### config.mk
export PLATFORM = asap7
export DESIGN_NAME = ct_rom_link
export DESIGN_NICKNAME = d
export VERILOG_FILES = /design/src/rtl/rom_link_pkg.sv /design/src/rtl/ct_rom_link_word_timer.sv /design/src/rtl/ct_rom_link.sv
export SDC_FILE = /design/constraint.sdc
export NUM_CORES = 1
export LEC_CHECK = 0
export BUFFER_PORTS_ARGS = -buffer_cell BUFx2_ASAP7_75t_R
export CORE_ASPECT_RATIO = 1.1
export CORE_MARGIN = 2
export CORE_UTILIZATION = 40
export CORNER = BC
export CTS_CLUSTER_DIAMETER = 40
export DETAILED_ROUTE_END_ITERATION = 8
export PLACE_DENSITY = 0.71
export REMOVE_ABC_BUFFERS = 1
export SYNTH_ARGS = -nofsm -noshare
export SYNTH_HDL_FRONTEND = slang
export SYNTH_HIERARCHICAL = 1
export SYNTH_MINIMUM_KEEP_SIZE = 0
export SYNTH_SLANG_ARGS = --single-unit
### constraint.sdc
# times in ps, capacitances in fF
create_clock -name cph2 -period 206 [get_ports cph2]
set_input_delay 10.3 -clock cph2 [delete_from_list [all_inputs] [get_ports cph2]]
set_output_delay 10.3 -clock cph2 [all_outputs]
set_load 5 [all_outputs]
### src/rtl/rom_link_pkg.sv
// Shared constants and helpers for both ends of the bit-serial ROM bus.
package rom_link_pkg;

  localparam int WORD_LEN = 56;
  localparam int ADR_W    = 8;
  localparam int INST_W   = 10;
  localparam int BT_W     = 6;

  localparam logic [BT_W-1:0] BT_T11       = 6'd11;
  localparam logic [BT_W-1:0] BT_ADR_LOAD  = 6'd18;
  localparam logic [BT_W-1:0] BT_ADR_FIRST = 6'd19;
  localparam logic [BT_W-1:0] BT_ADR_LAST  = 6'd26;
  localparam logic [BT_W-1:0] BT_IS_FIRST  = 6'd45;
  localparam logic [BT_W-1:0] BT_IS_LAST   = 6'd54;
  localparam logic [BT_W-1:0] BT_LAST      = 6'd55;

  typedef enum logic [1:0] {
    PC_HOLD = 2'd0,
    PC_INC  = 2'd1,
    PC_JUMP = 2'd2
  } pc_op_e;

  // Jump outranks run so a halted sequencer can still be redirected.
  function automatic pc_op_e pc_op_sel(input logic jv, input logic run_en);
    pc_op_e op;
    if (jv) begin
      op = PC_JUMP;
    end else if (run_en) begin
      op = PC_INC;
    end else begin
      op = PC_HOLD;
    end
    return op;
  endfunction

  function automatic logic bt_in_window(input logic [BT_W-1:0] bt,
                                        input logic [BT_W-1:0] lo,
                                        input logic [BT_W-1:0] hi);
    return (bt >= lo) && (bt <= hi);
  endfunction

endpackage

### src/rtl/ct_rom_link_word_timer.sv
// Word timer: 0..55 bit-time counter plus the window decodes both bus ends need.
module word_timer
  import rom_link_pkg::*;
(
  input  logic            cph2,
  input  logic            pon,
  output logic [BT_W-1:0] bt,
  output logic            te_adr,
  output logic            te_is,
  output logic            te_t11,
  output logic            te_load,
  output logic            te_last
);

  logic [BT_W-1:0] bt_r;

  // Bit-time counter, wraps at the last bit of the word.
  always_ff @(posedge cph2) begin
    if (pon) begin
      bt_r <= 6'd0;
    end else if (bt_r == BT_LAST) begin
      bt_r <= 6'd0;
    end else begin
      bt_r <= bt_r + 6'd1;
    end
  end

  assign bt      = bt_r;
  assign te_adr  = bt_in_window(bt_r, BT_ADR_FIRST, BT_ADR_LAST);
  assign te_is   = bt_in_window(bt_r, BT_IS_FIRST, BT_IS_LAST);
  assign te_t11  = (bt_r == BT_T11);
  assign te_load = (bt_r == BT_ADR_LOAD);
  assign te_last = (bt_r == BT_LAST);

endmodule

### src/rtl/ct_rom_link.sv
// Control/timing end of the serial ROM bus: sends the PC on ia, collects the
// instruction from is, and advances/holds/jumps the PC once per word.
module ct_rom_link
  import rom_link_pkg::*;
(
  input  logic              cph2,
  input  logic              pon,
  input  logic              run,
  input  logic              jmp_valid,
  input  logic [ADR_W-1:0]  jmp_addr,
  output logic              jmp_ack,
  output logic              ia,
  input  logic              is,
  output logic              sync,
  output logic [BT_W-1:0]   bit_time,
  output logic [ADR_W-1:0]  pc,
  output logic [INST_W-1:0] inst,
  output logic              inst_valid,
  output logic              flag_t11
);

  logic [BT_W-1:0]   bt_s;
  logic              te_adr_s;
  logic              te_is_s;
  logic              te_t11_s;
  logic              te_load_s;
  logic              te_last_s;

  logic [ADR_W-1:0]  adr_sr_r;
  logic [INST_W-1:0] inst_sr_r;
  logic [INST_W-1:0] inst_r;
  logic              inst_valid_r;
  logic              flag_t11_r;
  logic [ADR_W-1:0]  pc_r;
  logic              jmp_ack_r;
  logic [ADR_W-1:0]  pc_nxt_s;
  pc_op_e            pc_op_s;

  word_timer u_word_timer (
    .cph2    (cph2),
    .pon     (pon),
    .bt      (bt_s),
    .te_adr  (te_adr_s),
    .te_is   (te_is_s),
    .te_t11  (te_t11_s),
    .te_load (te_load_s),
    .te_last (te_last_s)
  );

  // Address shifter: captures pc before the send window, then shifts LSB first.
  always_ff @(posedge cph2) begin
    if (pon) begin
      adr_sr_r <= 8'h00;
    end else if (te_load_s) begin
      adr_sr_r <= pc_r;
    end else if (te_adr_s) begin
      adr_sr_r <= {1'b0, adr_sr_r[ADR_W-1:1]};
    end else begin
      adr_sr_r <= adr_sr_r;
    end
  end

  // Instruction deserialiser: first bit received ends up in bit 0.
  always_ff @(posedge cph2) begin
    if (pon) begin
      inst_sr_r <= 10'h000;
    end else if (te_is_s) begin
      inst_sr_r <= {is, inst_sr_r[INST_W-1:1]};
    end else begin
      inst_sr_r <= inst_sr_r;
    end
  end

  // Commit of the received word and the t11 status sample.
  always_ff @(posedge cph2) begin
    if (pon) begin
      inst_r       <= 10'h000;
      inst_valid_r <= 1'b0;
      flag_t11_r   <= 1'b0;
    end else begin
      inst_valid_r <= te_last_s;
      inst_r       <= te_last_s ? inst_sr_r : inst_r;
      flag_t11_r   <= te_t11_s ? is : flag_t11_r;
    end
  end

  // Next-PC selection; only consulted at the word boundary.
  always_comb begin
    pc_op_s  = pc_op_sel(jmp_valid, run);
    pc_nxt_s = pc_r;
    case (pc_op_s)
      PC_JUMP: pc_nxt_s = jmp_addr;
      PC_INC:  pc_nxt_s = pc_r + 8'd1;
      PC_HOLD: pc_nxt_s = pc_r;
      default: pc_nxt_s = pc_r;
    endcase
  end

  // Program counter and jump acknowledge, updated once per word.
  always_ff @(posedge cph2) begin
    if (pon) begin
      pc_r      <= 8'h00;
      jmp_ack_r <= 1'b0;
    end else if (te_last_s) begin
      pc_r      <= pc_nxt_s;
      jmp_ack_r <= jmp_valid;
    end else begin
      pc_r      <= pc_r;
      jmp_ack_r <= 1'b0;
    end
  end

  // ia and sync decode only registered state, so they cannot glitch on inputs.
  assign ia         = te_adr_s & adr_sr_r[0];
  assign sync       = ~te_last_s;
  assign bit_time   = bt_s;
  assign pc         = pc_r;
  assign inst       = inst_r;
  assign inst_valid = inst_valid_r;
  assign flag_t11   = flag_t11_r;
  assign jmp_ack    = jmp_ack_r;

endmodule

---- Yosys cells after proc, flatten, opt, wreduce, memory -nomap -nowiden ----
Cells that the tools add are included.
cells by class
  multiplexer cells ....................... 5
  $add $sub $neg .......................... 2
  magnitude comparators ................... 4
  equality and inequality tests ........... 5
  reduce and logical (&&, ||, !) cells .... 7
  bitwise operators ....................... 2
operators with widths
  kind                                                                   number
  8-bit 2-to-1 mux                                                       2
  8-bit one-hot mux with 2 select lines                                  1
  8-bit by 1-bit adder with 8-bit output, second input constant          1
  6-bit by 1-bit adder with 6-bit output, second input constant          1
  6-bit by 4-bit equality test with 1-bit output, second input constant  1
  6-bit by 5-bit equality test with 1-bit output, second input constant  1
  6-bit equality test, second input constant                             1
  6-bit by 5-bit >= comparator with 1-bit output, second input constant  1
  6-bit >= comparator, second input constant                             1
  6-bit by 5-bit <= comparator with 1-bit output, second input constant  1
  6-bit <= comparator, second input constant                             1
  2-bit nonzero test                                                     2
  2-bit OR reduction                                                     2
  2-bit by 1-bit equality test with 1-bit output, second input constant  1
  2-bit equality test, second input constant                             1
  1-bit logical AND                                                      2
  2-bit 2-to-1 mux                                                       1
  2-bit AND reduction                                                    1
  1-bit AND                                                              1
  1-bit 2-to-1 mux                                                       1
  1-bit inverter                                                         1
word-level totals
  bits of input ports ..................... 13
  register bits ........................... 45
  output and inout bits ................... 29
  logic and storage cells ................. 33

---- Logic depth before layout (Yosys ltp) ----
Gate-level depths: netlist of the first run.
  depth in word-level cells ............... 5
  mapped depth ............................ 10
  mapped depth without buffers ............ 7

---- Modules after synthesis ----
The synthesis of the first run kept the hierarchy.
by module, submodules not included
  module       cells each  times used  area an instance (um2)  sequential area each (um2)
  ct_rom_link  219         1           26.813                  11.372
  word_timer   43          1           5.293                   1.750

---- Worst setup path after synthesis of the first run ----
OpenSTA, ideal clock, no wires.
  kind .................................... register to register
  from .................................... register u_word_timer.bt_r[4] (netlist: u_word_timer/bt[4])
  to ...................................... register pc_r[6] (netlist: pc[6])
  required time ........................... 195.9 ps
  path slack .............................. -18.0 ps
  clock period less this slack ............ 224.0 ps
  path buffers ............................ 1
  arrival time ............................ 213.9 ps
  stages on the path, launching flop included .. 8
  cell sequence ........................... DFFHQNx1 -> INVx1 -> AND2x2 -> AND3x1 -> BUFx6f -> OAI21x1 -> OR5x1 -> OA211x2
on the way
  word-level cells in the longest chain between the ends .. 2
ends and longest elaborated chain
  item                           RTL line                      source
  start: declaration             ct_rom_link_word_timer.sv:15  logic [BT_W-1:0] bt_r;
  start signal: assignment       ct_rom_link_word_timer.sv:24  bt_r <= bt_r + 6'd1;
  6-bit equality test            ct_rom_link_word_timer.sv:33  assign te_last = (bt_r == BT_LAST);
  via te_last_s                  ct_rom_link.sv:27             logic te_last_s;
  2-bit AND reduction (no line)  -
  end signal: assignment         ct_rom_link.sv:105            pc_r <= pc_nxt_s;
  end signal: assignment         ct_rom_link.sv:108            pc_r <= pc_r;
  end: declaration               ct_rom_link.sv:34             logic [ADR_W-1:0] pc_r;
The timed path passes the listed nets, and every way through them passes these cells.
A chain may end at the register's enable or synchronous reset.

---- Worst setup path in the final report of the first run ----
  from .................................... register u_word_timer.bt_r[2] (netlist: u_word_timer/bt[2])
  to ...................................... register adr_sr_r[0]
on the way
  elaborated cells on any way between the ends .. 6
  classes of those cells .................. order compare (2); eq/ne (1); mux (1); reduce/logical (2)
RTL lines
  item                                                           RTL line                      source
  6-bit by 5-bit equality test with 1-bit output *               ct_rom_link_word_timer.sv:32  assign te_load = (bt_r == BT_ADR_LOAD);
  via te_load_s                                                  ct_rom_link.sv:26             logic te_load_s;
  8-bit 2-to-1 mux / 2-bit nonzero test (equally long branches)  -
  end signal: assignment                                         ct_rom_link.sv:55             adr_sr_r <= pc_r;
  end signal: assignment                                         ct_rom_link.sv:57             adr_sr_r <= {1'b0, adr_sr_r[ADR_W-1:1]};
  end signal: assignment                                         ct_rom_link.sv:59             adr_sr_r <= adr_sr_r;
  end: declaration                                               ct_rom_link.sv:29             logic [ADR_W-1:0] adr_sr_r;
The timed path passes the listed nets; every way through them passes the cells marked *.

==> metrics.yaml, run 1 <==
sta:
  clock_skew_ps: 3.80
  fin_crit_ps: 199
  setup_slack_ps: 7.15
  whs_ps: 3.91
  period_share_pct: 96.5
  final-hold-violation-count: 0
  max_slew_margin_pct: 84.8
  fin_tns_setup_ps: 0
  worst_pin_slew_ps: 48.5
  rsz0062_at_grt: "false"
  fmax_ghz: 5.03
  setup_viol: 0
  report.final.slew_viol_count: 0
run_status:
  status: "complete, no violations"
floorplanning:
  fp-row-count: 34
  die-height_um: 13.4
  core_um2: 77.8
  initial_utilization_pct: 41.3
  io_pins: 42
  die_area_um2: 168
  die_x_um: 12.5
final_layout:
  area_growth_pct: 21.8
  drive_gt1_share_pct: 46.0
  finalInstanceArea_um2: 39.1
  fin_util_pct: 50.2
  multi_input_area_um2: 15.6
  instances_no_fill: 390
  fillers: 438
  n_antenna_cell: 0
  nets: 334
  seq_area_um2: 13.1
clock_network:
  cts.sinks: 45
  htree_levels: 2
  tritoncts.num_buffers: 5
  clk_latency_ps: 41
  cts_root_buf: "BUFx2"
  tritoncts: "done"
  clk_pin_slew_ps: 30
  clockBufferDepth: 2
worst_setup_path:
  cp_cell_sequence: "BUFx3, BUFx3, AND4x1, AND3x1, INVx1, OA211x2, AO21x1, AND2x2"
  worstRegToRegCells: 8
  startpoint_type: "flop"
  crit_required_ps: 248
  slowest_stage: "DFFHQNx1"
  critPathCaptureType: "flop"
  arrival_ps: 241
  critPathMaxFanout: 8
  critPathKind: "flop to flop"
  cpMostUsedCell: "BUFx3"
  crit_path_max_incr_delay_ps: 44
flow_run:
  drv_cap: 0
route:
  wl_per_cell_um: 1.68
  avgViaCountPerCell: 6.18
  wl_m3_um: 305
  routedLengthm2_um: 265
  m4_length_um: 62
  drtIter0Drc: 111
  dr.pass1.iters: 4
  antenna_left: 0
  via_count: 2409
  wl_um: 656
  drc: 0
yosys:
  synthFlopType: "DFFHQNx1"
  synth_cells: 262
  ys_ff_latch: 45
  postSynthAreaPerCell_um2: 0.123
  postSynth.asyncResetShare_pct: 0
  yosysSeqAreaShare_pct: 40.9
  netlist_area_um2: 32.1
  yosys_warnings: 33
  ys_types: 31
power:
  power_mw: 0.573
  max-vdd-ir-drop_v: 0.00464
  leakagePower_nw: 28.0
  pwr_density_cell_nw_per_um2: 14700
min_path:
  hold_class: "input pin to flop"
  whs_path_depth: 4
placement:
  dp_hpwl_um: 484
  place_ws_ps: 2.35
  placed_cells: 371
  port_buffers: 41
  postPlaceCellArea_um2: 37.1
  gp_congestion: 0.568
global_routing:
  grt_max_degree: 23
  overflow: 0
  grt_usage_pct: 4.65
  first_global_vias: 2233
  grt_first_pass_wirelength_um: 1040
-- state kept, by name, summed over array words and instances, names as in the netlist --
name	count
inst_sr_r	10
pc	8
adr_sr_r	8
jmp_ack	1
inst_valid	1
flag_t11	1
u_word_timer/bt	6
inst	10
-- worst max-delay path, delay by kind of cell (launching register included) --
family	cells	cell delay (ps)
flops	1	44
buf+inv	3	49
compound gates	2	50
simple gates	3	56
-- final cells by class --
| class | count | share of cell area [%] |
|---|---|---|
| timing repair buffer | 66 | 13.5 |
| sequential | 45 | 33.6 |
| clock inverter | 1 | 0.261 |
| clock buffer | 7 | 1.83 |
| multi-input combinational | 152 | 39.9 |
| tap | 68 | 5.07 |
| inverter | 51 | 5.86 |
-- Yosys cell counts (2+ instances only) --
cell       n  share of area, %
INVx1     48               6.5
DFFHQNx1  45                41
NAND2x1   34               9.3
OA211x2   31                11
AND2x2    15               4.1
OA21x2    14               4.5
AO21x1    12               3.3
AND3x1     9               2.5
BUFx2      9               2.0
AND4x1     5               1.6
OR3x1      5               1.4
BUFx3      3              0.82
INVx2      3              0.54
NOR2x1     3              0.82
OAI21x1    3               1.1
OR5x1      3               1.1
AOI21x1    2              0.73
BUFx6f     2              0.91
NOR3x1     2               1.0
OR2x2      2              0.54
OR4x1      2              0.64
-- layer usage --
layer	GRT usage [%]	part of all wire, %
M2	9.94	40
M3	9.12	46
M4	1.96	9.5
M5	1.59	3.4
M6	0	0
M7	0	0
-- cell families (layout without fill, tap and decap cells) --
logic type	after synthesis	count (layout)	share of synthesized area, %
AOI/OAI and AO/OA	66	67	23.0
xor gates and xnor gates	2	2	0.999
and+or+nand+nor	83	83	23.9
DFF	45	45	40.9
buffers and inverters	66	125	11.2
-- power breakdown --
part | total (mW) | leakage [nW] | internal (mW) | switching, mW
sequential | 0.331 | 7.41 | 0.329 | 0.00118
combinational | 0.0491 | 19.9 | 0.0239 | 0.0252
clock | 0.194 | 0.614 | 0.0822 | 0.111
total | 0.573 | 28.0 | 0.436 | 0.138
-- worst paths after layout --
path	start	end	slack [ps]
max	u_word_timer/bt[2]	adr_sr_r[0]	7
min	pon	u_word_timer/bt[5]	4
max reg2reg	u_word_timer/bt[2]	adr_sr_r[0]	7
min reg2reg	pc[2]	pc[2]	49
-- placed cells by master, fill, tap and decap left out, types with 2 or more instances in the layout --
master,Yosys,layout
BUFx3,3,17
OR5x1,3,3
OR3x1,5,5
BUFx6f,2,3
INVx2,3,2
OR2x2,2,2
OA211x2,31,31
OR4x1,2,2
AOI21x1,2,2
DFFHQNx1,45,45
OA21x2,14,15
NOR2x1,3,3
AND3x1,9,8
INVx1,48,48
OAI21x1,3,3
AND4x1,5,5
AO21x1,12,12
NAND2x1,34,34
NOR3x1,2,2
BUFx2,9,51
AND2x2,15,15
-- what timing repair did --
action                                 in CTS  in global routing
pin swaps                                   0                  3
gates resized for setup                     3                  6
setup buffers                               4                  0
gates cloned                                0                  1
endpoints found under the hold margin       7                  0
setup endpoints to repair                   2                 15
hold buffers                                7                  0
Note: power is estimated with default switching activity, not from simulation.
==> run 2: changes to the inputs <==
Settings changed: CORE_ASPECT_RATIO 1.1 to 0.5.
==> run 2 against run 1 <==
Compared with the run above:
- final area up 0.90%
- combinational power down 6.3%
- critical path depth down 2
- first-iteration DRC count down 50%
- global-route usage up 0.18 points
- largest cell class unchanged
- utilization up 2.5 points
- largest power group unchanged
- final cell count down 4.9%
- die area up 2.5%
- sequential share of layout area down 0.30 points
==> metrics.yaml, run 2 (synthesized netlist as in run 1, its figures left out) <==
route:
  antenna_left: 0
  avgViaCountPerCell: 6.81
  drc: 0
  m4_length_um: 48
  via_count: 2528
  routedLengthm2_um: 273
  wl_per_cell_um: 1.88
  wl_m3_um: 338
  drtIter0Drc: 56
  wl_um: 698
  dr.pass1.iters: 4
sta:
  setup_slack_ps: 4.64
  report.final.slew_viol_count: 0
  fmax_ghz: 4.97
  period_share_pct: 97.7
  worst_pin_slew_ps: 114
  max_slew_margin_pct: 64.5
  final-hold-violation-count: 0
  fin_crit_ps: 201
  setup_viol: 0
  clock_skew_ps: 2.42
floorplanning:
  fp-row-count: 22
  initial_utilization_pct: 43.0
  die_x_um: 16.7
  die_area_um2: 172
  die-height_um: 10.3
  core_um2: 74.7
  io_pins: 42
global_routing:
  grt_first_pass_wirelength_um: 1110
  overflow: 0
  first_global_vias: 2358
  grt_max_degree: 28
  grt_usage_pct: 4.83
clock_network:
  tritoncts: "done"
  cts_root_buf: "BUFx4"
  clk_pin_slew_ps: 20
  htree_levels: 2
  clk_latency_ps: 43
  tritoncts.num_buffers: 5
  cts.sinks: 45
  clockBufferDepth: 2
worst_setup_path:
  startpoint_type: "flop"
  critPathKind: "flop to output pin"
  crit_required_ps: 196
  path_delay_family: "simple AND/OR/NAND/NOR gates"
  arrival_ps: 191
  critPathMaxFanout: 4
  worst-path-buf-inv: 3
  slowest_stage: "DFFHQNx1"
  crit_path_max_incr_delay_ps: 48
  critPathCaptureType: "output pin"
  cp_cell_sequence: "NOR3x1, AND2x2, AND3x4, INVx2, BUFx3, BUFx6f"
power:
  p_switching_mw: 0.144
  max-vdd-ir-drop_v: 0.00633
  pwr_density_cell_nw_per_um2: 16000
  leakagePower_nw: 29.3
  p_int_mw: 0.488
  seqPwrFrac_pct: 52.4
  netSwitchingFraction_pct: 22.8
  clockPowerShare_pct: 40.3
  p_comb_share_pct: 7.3
final_layout:
  layout_common_cells: "INVx1, BUFx2, DFFHQNx1, NAND2x1, OA211x2"
  area_growth_pct: 22.8
  drive_gt1_share_pct: 47.4
  nets: 339
  instances_no_fill: 371
  fillers: 388
  n_antenna_cell: 0
  multi_input_area_um2: 15.9
  seq_area_um2: 13.1
placement:
  dp_hpwl_um: 487
  place_ws_ps: 4.61
  gp_congestion: 0.531
  placed_cells: 349
  port_buffers: 41
run_status:
  status: "complete, no violations"
flow_run:
  drv_cap: 0
min_path:
  hold_class: "input pin to flop"
## run 2: changes by cell type in the layout (fill, tap and decap cells not counted), moves of 2 or more
cell	change
INVx2	+2
BUFx6f	+2
BUFx2	-4
BUFx4	+5
## run 2: metrics by stage
stage | hold WS [ps] | total power, mW | TNS (ps) | instance area (um^2) | util, %
2_1_floorplan | 6.31 | 0.368 | -903 | 30.8 | -
3_3_place_gp | 32.6 | 0.384 | 0 | 36.7 | 49.0
3_5_place_dp | 31.7 | 0.384 | 0 | 36.7 | 49.0
4_1_cts | 1.85 | 0.634 | -18.1 | 38.9 | 52.0
5_1_grt | 2.14 | 0.645 | -0.373 | 39.4 | 52.8
6_report | 2.80 | 0.632 | 0 | 39.4 | 52.8
## run 2: power groups by stage
stage	Clock (mW)	Combinational (mW)	Sequential, mW
5_1_grt	0.266	0.0479	0.331
3_5_place_dp	0	0.0394	0.345
2_1_floorplan	0	0.0218	0.346
4_1_cts	0.257	0.0459	0.331
6_report	0.255	0.0460	0.331
3_3_place_gp	0	0.0392	0.345
## run 2: final cells by class
cell class | count | area share [%]
multi-input cells | 153 | 40.3
flip-flops and latches | 45 | 33.3
repair buffers | 70 | 14.5
inverters | 51 | 5.80
well taps | 44 | 3.25
clock buffers | 7 | 2.70
clock inverters | 1 | 0.185
## run 2: worst paths after layout
path,start,endpoint,slack [ps],cells after the start
setup / recovery,u_word_timer/bt[1],sync,5,6
hold / removal,pon,u_word_timer/bt[5],3,4
setup reg to reg,u_word_timer/bt[1],pc[2],6,8
hold reg to reg,pc[2],pc[2],48,1
## run 2: worst register-to-register path, stage by stage, from the launching register on
cell and delay, ps:
DFFHQNx1 48, NOR3x1 15, AND2x2 19, AND3x4 24, BUFx6f 14, OAI21x1 16, BUFx3 24, AO21x1 18
AOI221x1 10
## run 2: routing by layer
| layer | GRT usage (%) | up-vias | share of wire, % |
|---|---|---|---|
| M1 | - | 998 | - |
| M2 | 10.1 | 1361 | 39 |
| M3 | 9.50 | 133 | 48 |
| M4 | 1.67 | 36 | 6.9 |
| M5 | 2.19 | 0 | 5.4 |
| M6 | 0 | 0 | 0 |
| M7 | 0 | - | 0 |
## run 2: timing repair
action / CTS / global route
pin swaps: 6 / 4
hold buffers: 8 / 0
gates resized for setup: 7 / 6
setup buffers: 4 / 2
setup endpoints to repair: 2 / 19
hold endpoints to repair: 8 / 0
gates cloned: 0 / 2
